**config.mk**
```make
export PLATFORM = asap7
export DESIGN_NAME = seven_seg_capture
export DESIGN_NICKNAME = d
export VERILOG_FILES = /design/src/rtl/seven_seg_pkg.sv /design/src/rtl/seven_seg_encoder.sv /design/src/rtl/seven_seg_capture.sv
export SDC_FILE = /design/constraint.sdc
export NUM_CORES = 1
export LEC_CHECK = 0
export ABC_AREA = 1
export BUFFER_PORTS_ARGS = -buffer_cell BUFx4_ASAP7_75t_R
export CAP_MARGIN = 20
export CORE_AREA = 1 1 12.7 12.9
export CORNER = WC
export DETAILED_ROUTE_END_ITERATION = 16
export DIE_AREA = 0 0 13.7 13.9
export HOLD_SLACK_MARGIN = 5.0
export PLACE_DENSITY = 0.55
export SYNTH_ARGS = -nofsm -noshare
export SYNTH_HDL_FRONTEND = slang
export SYNTH_SLANG_ARGS = --single-unit
export TNS_END_PERCENT = 5
```
**constraint.sdc**
```tcl
# times in ps, capacitances in fF
create_clock -name clk -period 490 [get_ports clk]
set_clock_uncertainty 5 [all_clocks]
set_input_delay 0 -clock clk [delete_from_list [all_inputs] [get_ports clk]]
set_output_delay 0 -clock clk [all_outputs]
set_load 2 [all_outputs]
```
**src/rtl/seven_seg_pkg.sv**
```systemverilog
// Shared seven-segment definitions: active-low segment patterns (ABCDEFG, MSB=A)
// used by both the hex decoder and the capture path, plus the capture FSM states.
package seven_seg_pkg;

  localparam logic [6:0] SEG_0     = 7'b0000001;
  localparam logic [6:0] SEG_1     = 7'b1001111;
  localparam logic [6:0] SEG_2     = 7'b0010010;
  localparam logic [6:0] SEG_3     = 7'b0000110;
  localparam logic [6:0] SEG_4     = 7'b1001100;
  localparam logic [6:0] SEG_5     = 7'b0100100;
  localparam logic [6:0] SEG_6     = 7'b0100000;
  localparam logic [6:0] SEG_7     = 7'b0001111;
  localparam logic [6:0] SEG_8     = 7'b0000000;
  localparam logic [6:0] SEG_9     = 7'b0000100;
  localparam logic [6:0] SEG_A     = 7'b0001000;
  localparam logic [6:0] SEG_B     = 7'b1100000;
  localparam logic [6:0] SEG_C     = 7'b0110001;
  localparam logic [6:0] SEG_D     = 7'b1000010;
  localparam logic [6:0] SEG_E     = 7'b0110000;
  localparam logic [6:0] SEG_F     = 7'b0111000;
  localparam logic [6:0] SEG_BLANK = 7'b1111111;

  typedef enum logic {
    EMPTY = 1'b0,
    FULL  = 1'b1
  } state_t;

endpackage

```
**src/rtl/seven_seg_encoder.sv**
```systemverilog
// Inverse of the hex-to-segment decoder: maps an active-low ABCDEFG pattern back
// to its nibble, flagging a dark digit as blank and anything else as invalid.
module seven_seg_encoder
  import seven_seg_pkg::*;
(
  input  logic [6:0] pattern,
  output logic [3:0] nibble,
  output logic       blank,
  output logic       invalid
);

  always_comb begin
    nibble  = '0;
    blank   = 1'b0;
    invalid = 1'b0;
    case (pattern)
      SEG_0:     nibble = 4'h0;
      SEG_1:     nibble = 4'h1;
      SEG_2:     nibble = 4'h2;
      SEG_3:     nibble = 4'h3;
      SEG_4:     nibble = 4'h4;
      SEG_5:     nibble = 4'h5;
      SEG_6:     nibble = 4'h6;
      SEG_7:     nibble = 4'h7;
      SEG_8:     nibble = 4'h8;
      SEG_9:     nibble = 4'h9;
      SEG_A:     nibble = 4'hA;
      SEG_B:     nibble = 4'hB;
      SEG_C:     nibble = 4'hC;
      SEG_D:     nibble = 4'hD;
      SEG_E:     nibble = 4'hE;
      SEG_F:     nibble = 4'hF;
      SEG_BLANK: blank  = 1'b1;
      default:   invalid = 1'b1;
    endcase
  end

endmodule

```
**src/rtl/seven_seg_capture.sv**
```systemverilog
// Observes a multiplexed active-low seven-segment bus, filters each digit for
// stability, reassembles the displayed word and hands it off with valid/ready.
module seven_seg_capture
  import seven_seg_pkg::*;
#(
  parameter int unsigned DIGITS = 4,
  parameter int unsigned STABLE = 4
) (
  input  logic                  clk,
  input  logic                  rst,
  input  logic [6:0]            SEG,
  input  logic [DIGITS-1:0]     AN,
  input  logic                  RDY,
  output logic [4*DIGITS-1:0]   WORD,
  output logic [DIGITS-1:0]     BLANK,
  output logic                  ERR,
  output logic                  VLD,
  output logic                  OVR
);

  localparam int unsigned CW = $clog2(STABLE + 1);

  logic [DIGITS+6:0]   bus;
  logic [DIGITS+6:0]   sample;
  logic [CW-1:0]       cnt;
  logic                fresh;
  logic [6:0]          seg_s;
  logic [DIGITS-1:0]   an_s;
  logic                capture;

  logic [3:0]          nibble;
  logic                blank;
  logic                invalid;

  logic [4*DIGITS-1:0] asm_word, word_n;
  logic [DIGITS-1:0]   asm_blank, blank_n;
  logic [DIGITS-1:0]   seen, seen_n;
  logic                pend_err, err_n;
  logic                complete;

  state_t              state, state_n;
  logic                load;
  logic                drop;

  assign bus   = {AN, SEG};
  assign seg_s = sample[6:0];
  assign an_s  = sample[DIGITS+6:7];

  // fresh marks the single cycle after the counter first saturates, so a long
  // stable window yields exactly one capture.
  always_ff @(posedge clk or posedge rst) begin
    if (rst) begin
      sample <= '1;
      cnt    <= '0;
      fresh  <= 1'b0;
    end else begin
      sample <= bus;
      if (bus != sample) begin
        cnt   <= CW'(1);
        fresh <= 1'b0;
      end else begin
        if (cnt != CW'(STABLE)) cnt <= cnt + CW'(1);
        fresh <= (cnt == CW'(STABLE - 1));
      end
    end
  end

  assign capture = fresh && $onehot(~an_s);

  seven_seg_encoder u_encoder (
    .pattern (seg_s),
    .nibble  (nibble),
    .blank   (blank),
    .invalid (invalid)
  );

  always_comb begin
    word_n  = asm_word;
    blank_n = asm_blank;
    seen_n  = seen;
    err_n   = pend_err;
    if (capture) begin
      for (int unsigned i = 0; i < DIGITS; i++) begin
        if (!an_s[i]) begin
          word_n[4*i +: 4] = nibble;
          blank_n[i]       = blank;
          seen_n[i]        = 1'b1;
        end
      end
      err_n = pend_err | invalid;
    end
  end

  assign complete = capture && (&seen_n);

  always_ff @(posedge clk or posedge rst) begin
    if (rst) begin
      asm_word  <= '0;
      asm_blank <= '0;
      seen      <= '0;
      pend_err  <= 1'b0;
    end else begin
      asm_word  <= word_n;
      asm_blank <= blank_n;
      seen      <= complete ? '0 : seen_n;
      pend_err  <= complete ? 1'b0 : err_n;
    end
  end

  always_ff @(posedge clk or posedge rst) begin
    if (rst) state <= EMPTY;
    else     state <= state_n;
  end

  // In FULL, VLD is always high, so the handshake reduces to RDY.
  always_comb begin
    state_n = state;
    load    = 1'b0;
    drop    = 1'b0;
    case (state)
      EMPTY: begin
        if (complete) begin
          load    = 1'b1;
          state_n = FULL;
        end
      end
      FULL: begin
        if (RDY) begin
          if (complete) load    = 1'b1;
          else          state_n = EMPTY;
        end else if (complete) begin
          drop = 1'b1;
        end
      end
      default: state_n = EMPTY;
    endcase
  end

  assign VLD = (state == FULL);

  always_ff @(posedge clk or posedge rst) begin
    if (rst) begin
      WORD  <= '0;
      BLANK <= '0;
      ERR   <= 1'b0;
      OVR   <= 1'b0;
    end else begin
      OVR <= drop;
      if (load) begin
        WORD  <= word_n;
        BLANK <= blank_n;
        ERR   <= err_n;
      end
    end
  end

endmodule

```
# [Word-level counts from Yosys, hierarchy flattened]
# Index checks and enable logic that the tools add are counted.
[word_totals] inputBits=14 output_inout_bits=23 reg_bits=63 elab_cells=76
[classes] mux=31 n_reduce_logical=6 n_eq_ne=20 n_bitwise=3 addsub=4
[op_table] op="case mux 4 bit (15 select lines)" n=1
[op_table] op="== test 7 x 6 -> 1 bit (second input constant)" n=5
[op_table] op="== test 7 bit (second input constant)" n=5
[op_table] op="two-way mux 4 bit" n=7
[op_table] op="two-way mux 1 bit" n=18
[op_table] op="OR reduction 17 bit" n=1
[op_table] op="two-way mux 16 bit" n=1
[op_table] op="== test 7 x 3 -> 1 bit (second input constant)" n=2
[op_table] op="== test 7 x 4 -> 1 bit (second input constant)" n=2
[op_table] op="!= test 11 bit" n=1
[op_table] op="== test 7 x 1 -> 1 bit (second input constant)" n=1
[op_table] op="== test 7 x 5 -> 1 bit (second input constant)" n=1
[op_table] op="zero test 7 bit" n=1
[op_table] op="two-way mux 3 bit" n=2
[op_table] op="adder 1 x 1 -> 2 bit" n=2
[op_table] op="NOT 4 bit" n=1
[op_table] op="case mux 1 bit (2 select lines)" n=2
[op_table] op="AND reduction 4 bit" n=1
[op_table] op="adder 2 x 2 -> 3 bit" n=1
[op_table] op="adder 3 x 1 -> 3 bit (second input constant)" n=1
[op_table] op="== test 3 x 1 -> 1 bit (second input constant)" n=1
[op_table] op="== test 3 x 2 -> 1 bit (second input constant)" n=1
[op_table] op="!= test 3 bit (second input constant)" n=1
[op_table] op="logical AND 1 bit" n=2
[op_table] op="3 further kinds" n=3

# [Logic depth before layout (Yosys ltp)]
# Gate-level depths: netlist (run 1).
[logic_depth] ltp_word=11 mapped_depth=10

# [Modules after synthesis]
# From an unflattened synthesis (run 1), not the netlist that was laid out.
[unflattened] hier_cells=353 area_unflattened_um2=51.409
[by_module_without_submodules] module="seven_seg_capture" seq_area_each_um2=23.882 cells_per_inst=275 area_per_inst_um2=43.740 instances=1
[by_module_without_submodules] module="seven_seg_encoder" seq_area_each_um2=0.000 cells_per_inst=78 area_per_inst_um2=7.669 instances=1

# [Least setup slack after synthesis (run 1)]
# Ideal clock, no wire load.
[synth_path] path_kind="register to register" start="register sample[5]" end="register WORD[5]" period_less_slack_ps=441.0 setup_slack_ps=49.0 arrival_time_ps=398.8 required_ps=447.7 stages_incl_launch_ff=10 path_cell_list="DFFASRHQNx1 > INVx1 > NAND2x1 > NOR2x1 > NAND2x1 > NAND3x1 > INVx1 > NAND2x1 > AOI21x1 > OAI21x1"
[synth_via] elab_chain_len=4 elab_cells_between_ends=18 classes_between="eq/ne: 14; mux: 3; reduce/logical: 1"
[synth_lines] item="from (decl)" line="seven_seg_capture.sv:24" source="logic [DIGITS+6:0] sample;"
[synth_lines] item="from (signal assigned)" line="seven_seg_capture.sv:57" source="sample <= bus;"
[synth_lines] item="== test 7 x 6 -> 1 bit (tied with other cells)" line="seven_seg_encoder.sv:16" source="case (pattern)"
[synth_lines] item="case mux 4 bit (15 select lines) (*)" line="seven_seg_encoder.sv:16"
[synth_lines] item="two-way mux 4 bit (*)" line="seven_seg_capture.sv:84" source="if (!an_s[i]) begin"
[synth_lines] item="two-way mux 16 bit (*)" line="seven_seg_capture.sv:82" source="if (capture) begin"
[synth_lines] item="to (signal assigned)" line="seven_seg_capture.sv:150" source="WORD <= word_n;"
[synth_lines] item="to (decl)" line="seven_seg_capture.sv:14" source="output logic [4*DIGITS-1:0] WORD,"
# Mark *: on every way between the ends. The rest lies on a longest branch, timed or not.
# A chain may end at the register's enable or synchronous reset.

# [Final worst setup path (run 1)]
[layout_path] start="register sample[3]" end="register WORD[9]"
# Same word-level chain as after synthesis.

==> impl_metrics.csv, run 1 <==
group,metric,value,unit
status,status,"finished clean",
placed_design,place_worst_setup_slack,23.1,ps
clocking,cts_sinks,63,
floorplanning,dieWidth,13.7,µm
global_route,grt_use_total,6.48,%
final_layout,seqCellArea,23.9,µm²
placed_design,dp_hpwl,660,µm
worst_setup_path,path_common_cell,"NAND2x1",
clocking,ctsHoldBuffers,48,
route,avgRoutedWirePerCell,1.57,µm
timing,final-max-slew-violation-count,0,
route,drt_iter0_drc,38,
route,wirelength,941,µm
route,vias,3325,
floorplanning,die_area,190,µm²
route,route.m3.wl,490,µm
worst_setup_path,worstPathMaxFanout,6,
final_layout,n_fill_cell,698,
final_layout,drive_gt1_share,27.8,%
global_route,grt_start_max_net_pins,48,
pwr,leakage,693,nW
hold_path,hold_class,"input pin to register",
final_layout,nNetsFinal,523,
global_route,overflow,0,
clocking,postCtsSetupBuffers,0,
worst_setup_path,cp_num_buf_inv,1,
yosys,ys_ff_latch,63,
final_layout,antenna_cells,0,
hold_path,holdPathStages,6,
pwr,switching_power,0.0000573,W
timing,worst_pin_slew,235,ps
worst_setup_path,critical_path.slowest_cell,"DFFASRHQNx1",
yosys,yosys.cell_types.count,27,
timing,slew-limit-headroom,26.6,%
yosys,ys_warn_count,1,
job,cap_violations,0,
floorplanning,die_y,13.9,µm
worst_setup_path,worstSetupPathType,"register to register",
placed_design,placed_cell_area,59.2,µm²
worst_setup_path,crit_family,"simple AND/OR/NAND/NOR gates",
timing,fin_ws,22.9,ps
timing,hold_viol_final,0,
worst_setup_path,crit_cells,8,
pwr,powerDensity,3010,nW/µm²
pwr,seqPwrFrac,37.4,%
timing,rsz0062_at_grt,"no",
worst_setup_path,cp.arrival,521,ps
timing,fin_crit,467,ps
floorplanning,rows,43,
yosys,synth_seq_area_share,47.0,%
timing,setup_viol,0,
clocking,cts.clk_slew.worst_paths,32,ps
yosys,syn_avg_cell_area,0.144,µm²
clocking,tritoncts,"done",
route,first_pass_iters,4,
yosys,syn_area,50.8,µm²
clocking,cts_buffers,9,
pwr,p_int,0.000136,W
yosys,syn_inst,352,
final_layout,syn_to_final_growth,27.2,%
clocking,clk_latency,91,ps
placed_design,gp_congestion,0.499,
global_route,grt_pass1_wl,1550,µm
timing,fin_crit_sh,95.3,%
placed_design,numPortBuffers,36,
pwr,p_clk_share,50.0,%
floorplanning,pin_count,37,
timing,fin_hold_ws,21.2,ps
final_layout,stdcell_count,600,
route,wl_m4,47,µm
clocking,cts_resized,0,
timing,setup_tns,0,ps
route,final_antenna_net_count,0,
route,via_per_inst,5.54,
final_layout,multi_input_area,21.9,µm²
pwr,pwr-share-comb,12.6,%
worst_setup_path,reg2regPathDepth,8,
pwr,ir_drop,0.00131,V
global_route,first_global_vias,3201,
worst_setup_path,critPathCaptureType,"register",
yosys,async_flop_share,100,%
clocking,cts_buffer_depth,2,
final_layout,stdcell_area,64.6,µm²
route,drc,0,
worst_setup_path,crit_required,544,ps
clocking,h-tree-depth,3,
clocking,clockRootBuffer,"BUFx4",
worst_setup_path,critPathMaxStageDelay,129,ps
route,wl_m2,379,µm
worst_setup_path,cp-start-kind,"register",
floorplanning,core,135,µm²
timing,max_freq,2140,MHz
yosys,synth-main-ff-cell,"DFFASRHQNx1",
pwr,switching_share,29.5,%
placed_design,place_inst,536,
floorplanning,start_util,37.5,%
worst_setup_path,crit_path_cell_trace,"NOR2x1, AND3x1, NAND2x1, NAND3x1, INVx1, NAND2x1, AOI21x1, OAI21x1",
-- final timing paths --
| path | startpoint | slack (ps) | endpoint |
|---|---|---|---|
| min in group asynchronous | rst | 27 | cnt[2]$_DFFE_PP0P_ |
| worst max register to register | sample[3]$_DFF_PP1_ | 23 | WORD[9]$_DFFE_PP0P_ |
| max in group asynchronous | rst | 279 | WORD[5]$_DFFE_PP0P_ |
| worst min-delay path | RDY | 21 | VLD$_DFF_PP0_ |
| worst max-delay path | sample[3]$_DFF_PP1_ | 23 | WORD[9]$_DFFE_PP0P_ |
| worst min register to register | cnt[2]$_DFFE_PP0P_ | 84 | cnt[2]$_DFFE_PP0P_ |
-- layer usage --
| layer | global-route usage (%) | vias to the layer above | share of wire (%) |
|---|---|---|---|
| M1 | - | 1339 | - |
| M7 | 0 | - | 0 |
| M2 | 13.8 | 1853 | 40 |
| M6 | 0 | 0 | 0 |
| M5 | 2.48 | 0 | 2.6 |
| M3 | 13.7 | 109 | 52 |
| M4 | 1.64 | 24 | 5.0 |
-- Yosys cell counts, types with 2 or more instances --
cell / count / area (µm²)
NAND2x1: 27 / 2.36
NAND3x2: 2 / 0.583
INVx1: 75 / 3.28
XOR2x2: 9 / 1.44
NOR2x1: 40 / 3.50
OAI21x1: 52 / 6.07
BUFx2: 6 / 0.437
AND3x1: 9 / 0.787
OAI22x1: 2 / 0.292
DFFASRHQNx1: 63 / 23.9
NOR2x2: 3 / 0.437
BUFx12f: 2 / 0.525
BUFx6f: 3 / 0.437
AND2x2: 10 / 0.875
AOI22x1: 3 / 0.437
NAND3x1: 8 / 1.28
AO21x1: 3 / 0.262
AND4x1: 6 / 0.612
OA21x2: 2 / 0.204
BUFx3: 3 / 0.262
AOI21x1: 18 / 2.10
-- registers in the layout, indices dropped and copies added, names as in the netlist, 3 cells and up --
name       flops
seen           4
WORD          16
asm_blank      4
cnt            3
asm_word      16
BLANK          4
sample        11
-- tightest hold or removal path, delay by kind of cell --
| family | cells | cell delay, ps |
|---|---|---|
| and+or+nand+nor | 2 | 33 |
| buffers and inverters | 4 | 107 |
-- cell families after synthesis --
kind of cell              after synthesis  synth area share (%)
xor gates and xnor gates                9                  2.84
buffers and inverters                  90                  9.84
DFF                                    63                  47.0
AOI/OAI and AO/OA                      82                  19.1
other                                   1                0.0861
and+or+nand+nor                       107                  21.1
-- layout by cell type, fill, tap and decap left out, types with 6 or more instances in the layout --
cell type     n
AOI21x1      18
AND2x2       10
NOR2x1       40
OAI21x1      52
XOR2x2        9
DFFASRHQNx1  63
TIEHIx1      63
INVx1        74
NAND2x1      27
AND4x1        6
BUFx2        62
NAND3x1       8
AND3x1        9
BUFx4        45
-- per-stage QoR --
stage / power [W] / utilization [%]
floorplan: 0.0000892 / -
global placement: 0.0000939 / 43.7
detailed placement: 0.0000941 / 43.7
CTS: 0.000196 / 47.7
global route: 0.000202 / 47.7
finish: 0.000194 / 47.7
-- power by group through the flow --
stage	clock network [W]	registers (W)	logic [W]
6_report	0.0000971	0.0000726	0.0000245
5_1_grt	0.000103	0.0000727	0.0000260
4_1_cts	0.0000989	0.0000726	0.0000244
3_5_place_dp	0	0.0000746	0.0000195
3_3_place_gp	0	0.0000746	0.0000193
2_1_floorplan	0	0.0000743	0.0000150
-- cell type report --
type | instances | area share, %
Clock buffer | 15 | 2.86
Tie cell | 63 | 4.26
Clock inverter | 1 | 0.113
Multi-Input combinational cell | 198 | 33.9
Sequential cell | 63 | 37.0
Tap cell | 86 | 3.88
Inverter | 76 | 5.21
Timing Repair Buffer | 98 | 12.9
No activity file was read; power rests on OpenSTA's default activity.
==> inputs of run 2 (changes only) <==
SLEW_MARGIN = 10   (was default)
clock period = 500 ps   (was 490 ps; I/O delays follow)
==> impl_metrics.csv, run 2 (synthesized netlist as in run 1, its figures left out) <==
group,metric,value,unit
status,status,"finished clean",
global_route,overflow,0,
job,cap_violations,0,
final_layout,antenna_cells,0,
final_layout,syn_to_final_growth,26.9,%
clocking,cts.clk_slew.worst_paths,33,ps
worst_setup_path,crit_cells,8,
clocking,cts_sinks,63,
worst_setup_path,worstPathMaxFanout,6,
pwr,powerDensity,2780,nW/µm²
pwr,seqPwrFrac,39.7,%
clocking,h-tree-depth,3,
route,drc,0,
worst_setup_path,cp-start-kind,"register",
clocking,clk_latency,91,ps
floorplanning,dieWidth,13.7,µm
floorplanning,start_util,37.5,%
worst_setup_path,crit_family,"simple AND/OR/NAND/NOR gates",
worst_setup_path,worstSetupPathType,"register to register",
clocking,postCtsSetupBuffers,0,
worst_setup_path,path_common_cell,"NAND2x1",
timing,rsz0062_at_grt,"no",
final_layout,layout_commonest_cell,"INVx1",
global_route,grt_start_max_net_pins,35,
worst_setup_path,critical_path.slowest_cell,"DFFASRHQNx1",
clocking,cts_resized,0,
clocking,ctsHoldBuffers,50,
worst_setup_path,critPathCaptureType,"register",
hold_path,hold_class,"input pin to asynchronous set/reset pin",
placed_design,gp_congestion,0.510,
clocking,clockRootBuffer,"BUFx4",
placed_design,dp_hpwl,651,µm
global_route,grt_pass1_wl,1540,µm
worst_setup_path,cp_num_buf_inv,1,
global_route,grt_use_total,6.40,%
timing,final-max-slew-violation-count,0,
clocking,tritoncts,"done",
timing,setup_viol,0,
pwr,p_int,0.000120,W
floorplanning,die_area,190,µm²
floorplanning,core,135,µm²
worst_setup_path,reg2regPathDepth,8,
timing,setup_tns,0,ps
clocking,cts_buffers,9,
final_layout,stdcell_count,601,
pwr,switching_power,0.0000583,W
pwr,switching_share,32.6,%
route,wirelength,917,µm
final_layout,n_fill_cell,686,
timing,fin_ws,32.8,ps
floorplanning,die_y,13.9,µm
placed_design,place_inst,535,
route,vias,3307,
worst_setup_path,crit_path_cell_trace,"NOR2x1, AND3x1, NAND2x1, NAND3x1, INVx1, NAND2x1, AOI21x1, OAI21x1",
timing,slew-limit-headroom,36.8,%
worst_setup_path,crit_required,554,ps
global_route,first_global_vias,3234,
worst_setup_path,critPathLaunch,"sample[3]$_DFF_PP1_",
route,drt_iter0_drc,38,
route,final_antenna_net_count,0,
final_layout,final_cell_mix,"INVx1 (74), DFFASRHQNx1 (63), TIEHIx1 (63)",
timing,fin_crit,467,ps
placed_design,numPortBuffers,36,
timing,hold_viol_final,0,
timing,max_freq,2140,MHz
clocking,cts_buffer_depth,2,
pwr,pwr-share-comb,13.5,%
floorplanning,rows,43,
placed_design,place_worst_setup_slack,30.7,ps
final_layout,drive_gt1_share,28.0,%
route,avgRoutedWirePerCell,1.53,µm
route,first_pass_iters,3,
timing,fin_crit_sh,93.4,%
worst_setup_path,cp.arrival,521,ps
pwr,ir_drop,0.00147,V
final_layout,reg_top3,"WORD (16), asm_word (16), sample (11)",
worst_setup_path,r2r-start,"sample[3]$_DFF_PP1_",
pwr,leakage,689,nW
timing,fin_hold_ws,14.2,ps
pwr,p_clk_share,46.8,%
worst_setup_path,critPathMaxStageDelay,130,ps
route,via_per_inst,5.50,
final_layout,nNetsFinal,524,
floorplanning,pin_count,37,
timing,worst_pin_slew,202,ps
run 2: changes by cell type in the layout (fill, tap and decap cells not counted):
cell / before / now
BUFx3: 0 / 2
INVx3: 2 / 6
BUFx10: 3 / 1
BUFx2: 62 / 59
run 2: final timing paths:
check	endpoint	slack, ps
min in group clk	VLD$_DFF_PP0_	18
setup reg to reg	WORD[1]$_DFFE_PP0P_	33
setup / recovery	WORD[1]$_DFFE_PP0P_	33
hold reg to reg	cnt[2]$_DFFE_PP0P_	84
max in group asynchronous	WORD[4]$_DFFE_PP0P_	340
hold / removal	sample[2]$_DFF_PP1_	14
run 2: through the flow:
step | instance area (µm²) | power [W] | util [%]
6_report | 64.5 | 0.000179 | 47.6
5_1_grt | 64.5 | 0.000187 | 47.6
4_1_cts | 64.5 | 0.000181 | 47.6
3_5_place_dp | 59.2 | 0.0000921 | 43.7
3_3_place_gp | 59.2 | 0.0000920 | 43.7
2_1_floorplan | 53.5 | 0.0000875 | -
run 2: area by class of cell:
cell class,count,area (µm²),share of cell area [%]
repair buffers,99,8.41,13.0
clock inverters,5,0.365,0.565
multi-input cells,198,21.9,33.9
tie cells,63,2.76,4.27
flip-flops and latches,63,23.9,37.0
well taps,86,2.51,3.89
clock buffers,11,1.30,2.01
inverters,76,3.37,5.22
run 2: worst min-delay path: cells and delay by family:
kind	cells	cell delay, ps
buffers and inverters	5	151
run 2: power by group through the flow:
stage	sequential [W]	clock, W	combinational, W
after floorplan	0.0000728	0	0.0000147
after global placement	0.0000732	0	0.0000188
after detailed placement	0.0000732	0	0.0000189
after CTS	0.0000712	0.0000857	0.0000240
after global routing	0.0000713	0.0000898	0.0000256
final	0.0000712	0.0000838	0.0000241
run 2: per-layer routing:
layer | vias to the layer above | global-route usage (%) | routed length [µm]
M6 | 0 | 0 | 0
M1 | 1341 | - | -
M3 | 111 | 13.6 | 465
M2 | 1828 | 12.9 | 370
M4 | 27 | 2.40 | 54
M7 | - | 0 | 0
M5 | 0 | 2.39 | 26
